File: src/rtl/serial_word_pkg.sv
`default_nettype none
// ==== serial_word_pkg : shared types and constants for serial_word_tx (rev 1.0) ====
package serial_word_pkg;

    typedef enum logic [1:0] {
        ST_IDLE  = 2'd0,
        ST_SHIFT = 2'd1,
        ST_GAP   = 2'd2
    } tx_state_t;

    localparam int GAP_MAX   = 15;
    localparam int GAP_CNT_W = 4;

    function automatic int cnt_width(input int w);
        return (w < 2) ? 1 : $clog2(w);
    endfunction

endpackage
`default_nettype wire

File: src/rtl/serial_word_tx_shift_reg.sv
`default_nettype none
// ==== tx_shift_reg : loadable shifter, zero-filled so the serial bit idles low (rev 1.0) ====
module tx_shift_reg #(
    parameter int WIDTH     = 8,
    parameter bit MSB_FIRST = 1'b1
) (
    input  logic             clk,
    input  logic             rst,
    input  logic             load,
    input  logic             shift,
    input  logic [WIDTH-1:0] d,
    output logic             q_bit
);

    logic [WIDTH-1:0] r_q;
    logic [WIDTH-1:0] w_shifted;

    generate
        if (MSB_FIRST) begin : g_msb_first
            assign w_shifted = {r_q[WIDTH-2:0], 1'b0};
            assign q_bit     = r_q[WIDTH-1];
        end else begin : g_lsb_first
            assign w_shifted = {1'b0, r_q[WIDTH-1:1]};
            assign q_bit     = r_q[0];
        end
    endgenerate

    // Load wins over shift so a back-to-back word replaces the finished one.
    always_ff @(posedge clk) begin
        if (rst) begin
            r_q <= '0;
        end else if (load) begin
            r_q <= d;
        end else if (shift) begin
            r_q <= w_shifted;
        end
    end

endmodule
`default_nettype wire

File: src/rtl/serial_word_tx.sv
`default_nettype none
// ==== serial_word_tx : parallel-to-serial word transmitter with idle gap (rev 1.0) ====
module serial_word_tx
    import serial_word_pkg::*;
#(
    parameter int WIDTH     = 8,
    parameter bit MSB_FIRST = 1'b1,
    parameter int GAP       = 0
) (
    input  logic             clk,
    input  logic             rst,
    input  logic [WIDTH-1:0] in_data,
    input  logic             in_valid,
    output logic             in_ready,
    output logic             ser_out,
    output logic             ser_frame,
    output logic             ser_start,
    output logic             busy
);

    localparam int                     c_cnt_w    = cnt_width(WIDTH);
    localparam logic [c_cnt_w-1:0]     c_last     = c_cnt_w'(WIDTH - 1);
    localparam logic [GAP_CNT_W-1:0]   c_gap_load = (GAP > 0) ? GAP_CNT_W'(GAP - 1) : '0;

    tx_state_t              r_state;
    logic [c_cnt_w-1:0]     r_cnt;
    logic [GAP_CNT_W-1:0]   r_gap_cnt;
    logic                   r_frame;
    logic                   r_start;
    logic                   w_last;
    logic                   w_accept;

    assign w_last   = (r_state == ST_SHIFT) && (r_cnt == c_last);
    // Zero-bubble reload is only possible when no gap has to be inserted.
    assign in_ready = !rst && ((r_state == ST_IDLE) || ((GAP == 0) && w_last));
    assign w_accept = in_valid && in_ready;

    tx_shift_reg #(
        .WIDTH     (WIDTH),
        .MSB_FIRST (MSB_FIRST)
    ) u_shift (
        .clk   (clk),
        .rst   (rst),
        .load  (w_accept),
        .shift (r_state == ST_SHIFT),
        .d     (in_data),
        .q_bit (ser_out)
    );

    always_ff @(posedge clk) begin
        if (rst) begin
            r_state   <= ST_IDLE;
            r_cnt     <= '0;
            r_gap_cnt <= '0;
            r_frame   <= 1'b0;
            r_start   <= 1'b0;
        end else begin
            r_start <= w_accept;
            case (r_state)
                ST_IDLE: begin
                    if (w_accept) begin
                        r_state <= ST_SHIFT;
                        r_cnt   <= '0;
                        r_frame <= 1'b1;
                    end
                end
                ST_SHIFT: begin
                    if (r_cnt == c_last) begin
                        r_cnt <= '0;
                        if (w_accept) begin
                            r_frame <= 1'b1;
                        end else if (GAP == 0) begin
                            r_state <= ST_IDLE;
                            r_frame <= 1'b0;
                        end else begin
                            r_state   <= ST_GAP;
                            r_gap_cnt <= c_gap_load;
                            r_frame   <= 1'b0;
                        end
                    end else begin
                        r_cnt <= r_cnt + 1'b1;
                    end
                end
                ST_GAP: begin
                    if (r_gap_cnt == '0) begin
                        r_state <= ST_IDLE;
                    end else begin
                        r_gap_cnt <= r_gap_cnt - 1'b1;
                    end
                end
                default: begin
                    r_state <= ST_IDLE;
                end
            endcase
        end
    end

    assign ser_frame = r_frame;
    assign ser_start = r_start;
    assign busy      = (r_state != ST_IDLE);

endmodule
`default_nettype wire

File: config.mk
export PLATFORM = asap7
export DESIGN_NAME = serial_word_tx
export DESIGN_NICKNAME = d
export VERILOG_FILES = /design/src/rtl/serial_word_pkg.sv /design/src/rtl/serial_word_tx_shift_reg.sv /design/src/rtl/serial_word_tx.sv
export SDC_FILE = /design/constraint.sdc
export NUM_CORES = 1
export LEC_CHECK = 0
export BUFFER_PORTS_ARGS = -buffer_cell BUFx2_ASAP7_75t_R
export CORE_MARGIN = 1.5
export CORE_UTILIZATION = 25
export CORNER = BC
export CTS_BUF_LIST = BUFx8_ASAP7_75t_R
export DETAILED_ROUTE_END_ITERATION = 12
export GPL_ROUTABILITY_DRIVEN = 0
export PLACE_DENSITY = 0.44
export SYNTH_ARGS = -nofsm -noshare
export SYNTH_HDL_FRONTEND = slang
export SYNTH_HIERARCHICAL = 1
export SYNTH_MINIMUM_KEEP_SIZE = 0
export SYNTH_SLANG_ARGS = --single-unit
File: constraint.sdc
# times in ps, capacitances in fF
create_clock -name clk -period 287 [get_ports clk]
set_clock_uncertainty 10 [all_clocks]
set_input_delay 0 -clock clk [delete_from_list [all_inputs] [get_ports clk]]
set_output_delay 0 -clock clk [all_outputs]
set_load 2 [all_outputs]
==> metrics.md, run 1 <==
| Metric | Value |
|---|---|
| Synth Warn # | `33` |
| Fin crit share | `0.7233` |
| Final Power | `213.6 uW` |
| Setup crit start kind | `register` |
| CP max-delay cell | `DFFHQNx1` |
| Max clock buf depth | `2` |
| Leakage power | `9.047 nW` |
| Fin nets | `roughly 130` |
| Max Cap Viol | `0` |
| Setup crit end kind | `register` |
| Worst EP arrival | `about 220 ps` |
| Synth top area cells | `DFFHQNx1 39%, NAND2x1 14%, AND2x2 8.4%` |
| Num rows | `23` |
| Syn nets | `slightly below 90` |
| Drt total wl | `196 microns` |
| Least-Margin Pin Slew | `63.87 ps` |
| Maximum vdd drop | `just over 3 mV` |
| Hold WS | `just under 5 ps` |
| Vias in the first global route | `between 800 and 900` |
| Die Height | `~9.4 microns` |
| P per Cell Area | `roughly 14000 nW/um^2` |
| Via count | `between 800 and 900` |
| DRT antenna net count | `0` |
| Setup violators final | `0` |
| RSZ-0062 raised after global routing | `no` |
| R2r setup slk | `between 70 and 80 ps` |
| Average vias per placed instance | `approximately 4.9` |
| Sequential standard cell area | `roughly 4.1 sq um` |
| Area taken by multi-input logic gates | `roughly 5.4 sq um` |
| First-pass GRT wire length | `351 microns` |
| Share of layout cells above drive strength 1 | `0.5620` |
| Worst slew margin | `0.8004` |
| Full die area | `slightly below 90 sq um` |
| Clock latency on the worst-skew pair | `roughly 32 ps` |
| Drt wl/cell | `about 1.2 microns` |
| IO Count | `16` |
| TritonCTS sink count | `14` |
| CP Data Required Time | `303 ps` |
| Largest net degree at the start of global routing | `16` |
| Post-Syn Instances | `between 70 and 80` |
| Drt first pass iters | `2` |
| Min-Delay Path Class | `in2reg` |
| Flops & latches, synth | `14` |
| Grt ovf | `0` |
| Setup TNS | `0 ps` |
| Min-Delay Path Depth | `5` |
| Starting density of the core | `0.2605` |
| Critical path cell sequence | `NOR3x2 -> OA21x2 -> AND2x2 -> OR2x6 -> INVx4 -> AO32x1 -> BUFx2` |
| Post-CTS sizing | `0` |
| Finished Core Util | `0.3774` |
| Post-DP HPWL | `between 100 and 150 microns` |
| Clock root cell | `BUFx8` |
| Area delta synth->final | `44.87%` |
| IO buf count | `15` |
| Post-route minimum period | `207.6 ps` |
| DRC errors left | `0` |
| Chip width | `roughly 9.4 microns` |
| Yosys top cell area share | `0.3927` |
| Max-slew violation count | `0` |
| Outcome | `complete, no violations` |
| CORE AREA | `between 30 and 40 sq um` |
| ANT cells | `0` |
| Fmax | `about 4800 MHz` |
| Initial DRC Count | `16` |
| WS Path Type | `reg2reg` |
| Synthesized area | `10.40 sq um` |
| Sequential area share after synthesis | `0.3927` |
| TritonCTS clock tree | `done` |
| Largest stage delay, worst path | `between 50 and 60 ps` |
| CTS HTree Levels | `1` |
| Clock buffer count from CTS | `3` |
| Synth Area per Inst | `between 0.1 and 0.15 sq um` |
| Crit-path max FO | `10` |
| Worst Reg-to-Reg Cells | `7` |
| Gr usage total | `0.03073` |
| Yosys top cell by area | `DFFHQNx1` |
| Fill cells | `approximately 220` |
| Final hold vios | `0` |
| Clock transition at path regs | `10 ps` |
| Synth cell types | `17` |
[per-stage QoR]
stage	instance area, sq um	cells	worst slack (ps)
after global routing	15.06	167	72.46
after detailed placement	12.39	136	88.06
after global placement	12.39	136	91.05
after CTS	15.06	167	81.27
final	15.06	167	79.43
after floorplan	10.40	78	92.85
[critical path, delay by kind of cell, from the launching register on]
family                 cells  cell delay, ps
and+or+nand+nor            3              69
buffers and inverters      2              21
DFF                        1              57
AOI/OAI and AO/OA          2              41
[logic make-up after synthesis]
group                  share of synthesized area
buffers and inverters                    0.08555
AND/OR/NAND/NOR                           0.3338
flip-flops                                0.3927
XOR/XNOR                                 0.01543
AO/OA/AOI/OAI                             0.1725
[layout by cell type, fill, tap and decap left out, drive strengths merged]
cell type and n:
BUF 46, NAND2 17, DFFHQN 14, AND2 10
INV 8, AO32 7, OA21 5, OR3 5
AOI21 4, NOR3 1, XOR2 1, OR4 1
NOR2 1, OR2 1
[sequential cells by signal (all words and copies together), names as in the netlist]
register	count
u_shift/r_q	8
r_cnt	3
r_state	1
ser_frame	1
ser_start	1
[report_power, final]
part	switching (mW)	internal, mW	leakage, nW
combinational	0.0168	0.0214	6.17
sequential	0.00519	0.0806	2.27
clock	0.0268	0.0628	0.609
[what timing repair did]
item | 4_1_cts | 5_1_grt
setup buffers | 0 | 0
endpoints found under the setup margin | 0 | 0
hold endpoints to repair | 14 | 0
hold buffers | 27 | 0
[layer usage]
layer  routed length, microns  global-route usage
M7                          0                   0
M3                         93             0.05961
M4                          9            0.007809
M5                         15             0.02286
M2                         76             0.06046
M6                          0                   0
[cells in the mapped netlist]
library cell	instances
DFFHQNx1	14
OA21x2	5
INVx1	5
OR3x2	1
BUFx6f	3
AND2x2	10
NOR3x2	1
XOR2x2	1
AOI21x1	4
INVx4	2
NAND2x1	17
OR4x1	1
AO32x1	7
OR3x1	4
NOR2x1	1
OR2x6	1
INVx2	1
[cell type report]
type                    count  share of cell area
well taps                  46             0.08906
repair buffers             42              0.2033
multi-input cells          53              0.3601
inverters                   8             0.03001
flip-flops and latches     14              0.2711
clock buffers               4             0.04647
[worst paths after layout]
path / start / end
worst min-delay path: in_data[3] / u_shift/r_q[3]
worst max-delay path: r_cnt[0] / u_shift/r_q[5]
worst min register to register: u_shift/r_q[0] / u_shift/r_q[1]
worst max register to register: r_cnt[0] / u_shift/r_q[5]
Power figures use the tool's default switching activity.
==> inputs of run 2 (changes only) <==
--- a/config.mk
+++ b/config.mk
@@ -12,7 +12,7 @@
 export CTS_BUF_LIST = BUFx8_ASAP7_75t_R
 export DETAILED_ROUTE_END_ITERATION = 12
 export GPL_ROUTABILITY_DRIVEN = 0
-export PLACE_DENSITY = 0.44
+export PLACE_DENSITY = 0.46
 export SYNTH_ARGS = -nofsm -noshare
 export SYNTH_HDL_FRONTEND = slang
 export SYNTH_HIERARCHICAL = 1
==> constraint.sdc (replaced) <==
# times in ps, capacitances in fF
create_clock -name clk -period 180 [get_ports clk]
set_clock_uncertainty 10 [all_clocks]
set_input_delay 0 -clock clk [delete_from_list [all_inputs] [get_ports clk]]
set_output_delay 0 -clock clk [all_outputs]
set_load 2 [all_outputs]
==> run 2 against run 1 <==
  * Final cell count grew 3.0%
  * Via count down 0.85%
  * Utilization rose by 0.95 points
  * Critical endpoint is now u_shift/r_q[2]
  * Highest routed layer unchanged
==> metrics.md, run 2 (same netlist as run 1, synthesis figures left out) <==
| Metric | Value |
|---|---|
| Fin area | `15.44 sq um (was 15.06 sq um)` |
| Clock transition at path regs | `10 ps (about the same)` |
| Full die area | `89.26 sq um (unchanged)` |
| Clock buffer count from CTS | `3 (unchanged)` |
| Fill cells | `217 (was 222)` |
| Biggest register | `u_shift/r_q (unchanged)` |
| Grt ovf | `0 (unchanged)` |
| Fin nets | `138 (was 133)` |
| CORE AREA | `39.91 sq um (unchanged)` |
| R2r setup slk | `10 ps (was 79 ps)` |
| Area delta synth->final | `48.52% (was 44.87%)` |
| TritonCTS clock tree | `done (unchanged)` |
| Clock latency on the worst-skew pair | `33 ps (was 32 ps)` |
| Die Height | `9.448 microns (unchanged)` |
| Worst slew margin | `0.8772 (was 0.8004)` |
| Crit-path max FO | `10 (unchanged)` |
| Biggest regs | `u_shift/r_q: 8 flops, r_cnt: 3 flops (unchanged)` |
| Drt total wl | `208 microns (was 196 microns)` |
| Reg2reg end | `u_shift/r_q[2] (was u_shift/r_q[5])` |
| First-pass GRT wire length | `347 microns (was 351 microns)` |
| Setup crit end | `u_shift/r_q[2] (was u_shift/r_q[5])` |
| Worst EP arrival | `184 ps (was 223 ps)` |
| P per Cell Area | `20630 nW/um^2 (was 14180 nW/um^2)` |
| Max-slew violation count | `0 (unchanged)` |
| Final WS setup | `9.817 ps (was 79.43 ps)` |
| Drt wl/cell | `1.209 microns (was 1.174 microns)` |
| Gr usage total | `0.03059 (was 0.03073)` |
| Area taken by multi-input logic gates | `5.482 sq um (was 5.424 sq um)` |
| Drt first pass iters | `2 (unchanged)` |
| Setup crit start | `r_cnt[2] (was r_cnt[0])` |
| Pre-CTS setup slack | `6.368 ps (was 88.06 ps)` |
| IO buf count | `15 (unchanged)` |
| CP Data Required Time | `194 ps (was 303 ps)` |
| Vias in the first global route | `854 (was 865)` |
| Max clock buf depth | `2 (unchanged)` |
| Commonest non-fill, non-tap cell in the layout | `BUFx2 (unchanged)` |
| TritonCTS sink count | `14 (unchanged)` |
| Setup TNS | `0 ps (unchanged)` |
| IO Count | `16 (unchanged)` |
| Min-Delay Path Class | `in2reg (unchanged)` |
| Chip width | `9.448 microns (unchanged)` |
| Starting density of the core | `0.2605 (unchanged)` |
| Max Cap Viol | `0 (unchanged)` |
| Clock root cell | `BUFx8 (unchanged)` |
| ANT cells | `0 (unchanged)` |
| Initial DRC Count | `5 (was 16)` |
| Final hold vios | `0 (unchanged)` |
| RSZ-0062 raised after global routing | `no (unchanged)` |
| Share of layout cells above drive strength 1 | `0.5794 (was 0.5620)` |
| Via count | `815 (was 822)` |
| Final Power | `318.6 uW (was 213.6 uW)` |
| CTS HTree Levels | `1 (unchanged)` |
| Outcome | `complete, no violations (unchanged)` |
| Max reg flops | `8 (unchanged)` |
| Least-Margin Pin Slew | `39.30 ps (was 63.87 ps)` |
| Worst Reg-to-Reg Cells | `6 (was 7)` |
| DRC errors left | `0 (unchanged)` |
| Leakage power | `9.548 nW (was 9.047 nW)` |
| Reg2reg start | `r_cnt[2] (was r_cnt[0])` |
| Setup crit start kind | `register (unchanged)` |
| Sequential standard cell area | `4.097 sq um (was 4.082 sq um)` |
| Post-route minimum period | `170.2 ps (was 207.6 ps)` |
| Average vias per placed instance | `4.738 (was 4.922)` |
| WS Path Type | `reg2reg (unchanged)` |
| Fin crit share | `0.9455 (was 0.7233)` |
| Post-DP HPWL | `144.5 microns (was 140 microns)` |
| Fmax | `5876 MHz (was 4818 MHz)` |
| Setup violators final | `0 (unchanged)` |
| Num rows | `23 (unchanged)` |
| Largest net degree at the start of global routing | `11 (was 16)` |
| Maximum vdd drop | `6.515 mV (was 3.019 mV)` |
| Most frequent cells in the layout | `42 x BUFx2, 17 x NAND2x1, 13 x DFFHQNx1 (was 42 x BUFx2, 17 x NAND2x1, 14 x DFFHQNx1)` |
| DP Area | `12.90 sq um (was 12.39 sq um)` |
| Setup crit end kind | `register (unchanged)` |
| DRT antenna net count | `0 (unchanged)` |
run 2: worst min path at each step:
stage / start / end / slack, ps / cells after the start
6_report: in_data[3] / u_shift/r_q[3] / 6 / 5
5_1_grt: in_data[5] / u_shift/r_q[5] / 6 / 5
4_1_cts: in_data[5] / u_shift/r_q[5] / 6 / 5
3_5_place_dp: in_data[5] / u_shift/r_q[5] / 5 / 2
3_3_place_gp: in_data[5] / u_shift/r_q[5] / 5 / 2
2_1_floorplan: rst / r_cnt[0] / -15 / 1
run 2: what timing repair did:
action	4_1_cts	5_1_grt
setup buffers	0	0
resized for setup	0	0
hold endpoints to repair	14	0
hold buffers	27	0
run 2: critical path, cell delays in order, from the launching register on:
cell and delay, ps:
DFFHQNx1 51, NOR3x2 13, OA21x2 22, AND2x4 19, OR2x6 21, INVx4 7
AO32x1 18
run 2: metrics by stage:
stage	instances	hold slack, ps	util
4_1_cts	172	5.552	0.3869
5_1_grt	172	5.527	0.3869
6_report	172	5.762	0.3869
3_3_place_gp	141	4.715	0.3233
3_5_place_dp	141	4.716	0.3233
2_1_floorplan	78	-15.27	-
run 2: area by class of cell:
cell class                      instances  area share
Clock buffer                            3     0.03399
Clock inverter                          1    0.002833
Inverter                                8     0.02927
Multi-Input combinational cell         53      0.3551
Sequential cell                        14      0.2653
Tap cell                               46     0.08687
Timing Repair Buffer                   47      0.2266
run 2: power breakdown:
| group | internal (mW) | switching (mW) |
|---|---|---|
| logic | 0.0361 | 0.0289 |
| clock network | 0.0766 | 0.0416 |
| registers | 0.129 | 0.00672 |
run 2: per-layer routing:
metal | wire length (microns) | vias to the layer above | global-route usage
M2 | 85 | 415 | 0.06222
M6 | 0 | 0 | 0
M3 | 93 | 37 | 0.05785
M5 | 5 | 0 | 0.008571
M1 | - | 355 | -
M7 | 0 | - | 0
M4 | 23 | 8 | 0.02113
==> inputs of run 3 (changes only) <==
--- a/config.mk
+++ b/config.mk
@@ -9,7 +9,7 @@
 export CORE_MARGIN = 1.5
 export CORE_UTILIZATION = 25
 export CORNER = BC
-export CTS_BUF_LIST = BUFx8_ASAP7_75t_R
+export CTS_BUF_LIST = BUFx4_ASAP7_75t_R BUFx8_ASAP7_75t_R
 export DETAILED_ROUTE_END_ITERATION = 12
 export GPL_ROUTABILITY_DRIVEN = 0
 export PLACE_DENSITY = 0.46
==> run 3 against run 2 <==
  * Clock-buffer cell count is 1 higher
  * Critical endpoint unchanged
  * Routed wire length is 0.96% lower
  * Largest cell class unchanged
  * Power is 8.3% lower
  * Global-route usage hardly changed
  * Critical path type unchanged
==> metrics.md, run 3 (same netlist as run 1, synthesis figures left out) <==
| Metric | Value |
|---|---|
| Final WS setup | `9.525 ps (was 9.817 ps)` |
| ANT cells | `0 (unchanged)` |
| Area delta synth->final | `46.98% (was 48.52%)` |
| Max Cap Viol | `0 (unchanged)` |
| Biggest register | `u_shift/r_q (unchanged)` |
| Clock buffer count from CTS | `3 (unchanged)` |
| Fin area | `15.28 sq um (was 15.44 sq um)` |
| TritonCTS clock tree | `done (unchanged)` |
| WS Path Type | `reg2reg (unchanged)` |
| Leakage power | `9.361 nW (was 9.548 nW)` |
| CP Data Required Time | `199 ps (was 194 ps)` |
| Worst slew margin | `0.8783 (was 0.8772)` |
| Num rows | `23 (unchanged)` |
| P per Cell Area | `19130 nW/um^2 (was 20630 nW/um^2)` |
| Max-slew violation count | `0 (unchanged)` |
| Fill cells | `221 (was 217)` |
| Placed Cells | `141 (unchanged)` |
| # hold bufs at CTS | `27 (unchanged)` |
| Fin nets | `138 (unchanged)` |
| P_int | `217.2 uW (was 241.4 uW)` |
| Worst EP arrival | `189 ps (was 184 ps)` |
| Post-CTS sizing | `0 (unchanged)` |
| CORE AREA | `39.91 sq um (unchanged)` |
| Post CTS Setup Buffer Count | `0 (unchanged)` |
| Maximum vdd drop | `4.795 mV (was 6.515 mV)` |
| Min-Delay Path Class | `in2reg (unchanged)` |
| Hold Crit Start | `in_data[3] (unchanged)` |
| Drt first pass iters | `2 (unchanged)` |
| Comb pwr share | `0.223 (was 0.204)` |
| Via count | `813 (was 815)` |
| Biggest regs | `u_shift/r_q: 8 flops, r_cnt: 3 flops (unchanged)` |
| Most frequent cells in the layout | `42 x BUFx2, 17 x NAND2x1, 13 x DFFHQNx1 (unchanged)` |
| Fin crit share | `0.9471 (was 0.9455)` |
| Vias in the first global route | `856 (was 854)` |
| Fmax | `5866 MHz (was 5876 MHz)` |
| DRT antenna net count | `0 (unchanged)` |
| IO Count | `16 (unchanged)` |
| Setup crit start | `r_cnt[2] (unchanged)` |
| Final hold vios | `0 (unchanged)` |
| TritonCTS sink count | `14 (unchanged)` |
| Setup crit end kind | `register (unchanged)` |
| Grt ovf | `0 (unchanged)` |
| IO buf count | `15 (unchanged)` |
| Initial DRC Count | `10 (was 5)` |
| Average vias per placed instance | `4.727 (was 4.738)` |
| Crit-path max FO | `10 (unchanged)` |
| Setup TNS | `0 ps (unchanged)` |
| Setup crit start kind | `register (unchanged)` |
| Commonest non-fill, non-tap cell in the layout | `BUFx2 (unchanged)` |
| Hold WS | `1.021 ps (was 5.762 ps)` |
| Final Power | `292.3 uW (was 318.6 uW)` |
| Share of layout cells above drive strength 1 | `0.5873 (was 0.5794)` |
| Setup violators final | `0 (unchanged)` |
| Starting density of the core | `0.2605 (unchanged)` |
| Largest net degree at the start of global routing | `11 (unchanged)` |
| DRC errors left | `0 (unchanged)` |
| CTS HTree Levels | `1 (unchanged)` |
| Area taken by multi-input logic gates | `5.482 sq um (unchanged)` |
| Pre-CTS setup slack | `6.368 ps (unchanged)` |
| Clock power share | `0.316 (was 0.371)` |
| Part of the power in registers | `0.461 (was 0.425)` |
| Die Height | `9.448 microns (unchanged)` |
| Drt total wl | `206 microns (was 208 microns)` |
| P_sw | `75.05 uW (was 77.14 uW)` |
| Reg2reg start | `r_cnt[2] (unchanged)` |
| Chip width | `9.448 microns (unchanged)` |
| Finished Core Util | `0.3829 (was 0.3869)` |
| Post-route minimum period | `170.5 ps (was 170.2 ps)` |
| Drt wl/cell | `1.198 microns (was 1.209 microns)` |
| Least-Margin Pin Slew | `38.94 ps (was 39.30 ps)` |
| Gr usage total | `0.03043 (was 0.03059)` |
| Final Non-Filler Cells | `172 (unchanged)` |
| Clock latency on the worst-skew pair | `37 ps (was 33 ps)` |
| RSZ-0062 raised after global routing | `no (unchanged)` |
| Max clock buf depth | `2 (unchanged)` |
| Outcome | `complete, no violations (unchanged)` |
| Sequential standard cell area | `4.097 sq um (unchanged)` |
| Clock root cell | `BUFx4 (was BUFx8)` |
| Max reg flops | `8 (unchanged)` |
| Full die area | `89.26 sq um (unchanged)` |
| First-pass GRT wire length | `348 microns (was 347 microns)` |
| Clock transition at path regs | `14 ps (was 10 ps)` |
| Post-DP HPWL | `144.5 microns (unchanged)` |
| DP Area | `12.90 sq um (unchanged)` |
| Sw frac | `0.2568 (was 0.2422)` |
| R2r setup slk | `10 ps (about the same)` |
run 3: cell types whose count changed in the layout (fill, tap and decap cells not counted):
cell / before / now
BUFx8: 3 / 0
INVx1: 6 / 5
BUFx4: 0 / 4
run 3: path summary, 6_finish.rpt:
check / to / cells past startpoint
worst min-delay path: u_shift/r_q[3] / 5
worst min register to register: u_shift/r_q[0] / 2
worst max register to register: u_shift/r_q[2] / 6
worst max-delay path: u_shift/r_q[2] / 6
run 3: metal layers:
metal | vias to the layer above | global-route usage | routed length [microns]
M1 | 355 | - | -
M2 | 417 | 0.06182 | 89
M3 | 33 | 0.05750 | 90
M4 | 8 | 0.02113 | 21
M5 | 0 | 0.008571 | 5
M6 | 0 | 0 | 0
M7 | - | 0 | 0
run 3: cell type report:
type                       instances  area share
clock buffer                       4     0.02672
inverter                           8     0.02958
multi-input combinational         53      0.3588
sequential                        14      0.2681
tap                               46     0.08779
timing repair buffer              47      0.2290
run 3: power groups by stage:
stage | sequential (mW) | clock (mW) | combinational, mW
6_report | 0.135 | 0.0923 | 0.0652
5_1_grt | 0.135 | 0.0982 | 0.0687
4_1_cts | 0.135 | 0.0944 | 0.0660
3_5_place_dp | 0.138 | 0 | 0.0534
3_3_place_gp | 0.138 | 0 | 0.0536
2_1_floorplan | 0.138 | 0 | 0.0410
run 3: critical path, cell delays in order (launching register included):
cell	delay (ps)
DFFHQNx1	52
NOR3x2	13
OA21x2	22
AND2x4	19
OR2x6	21
INVx4	7
AO32x1	18
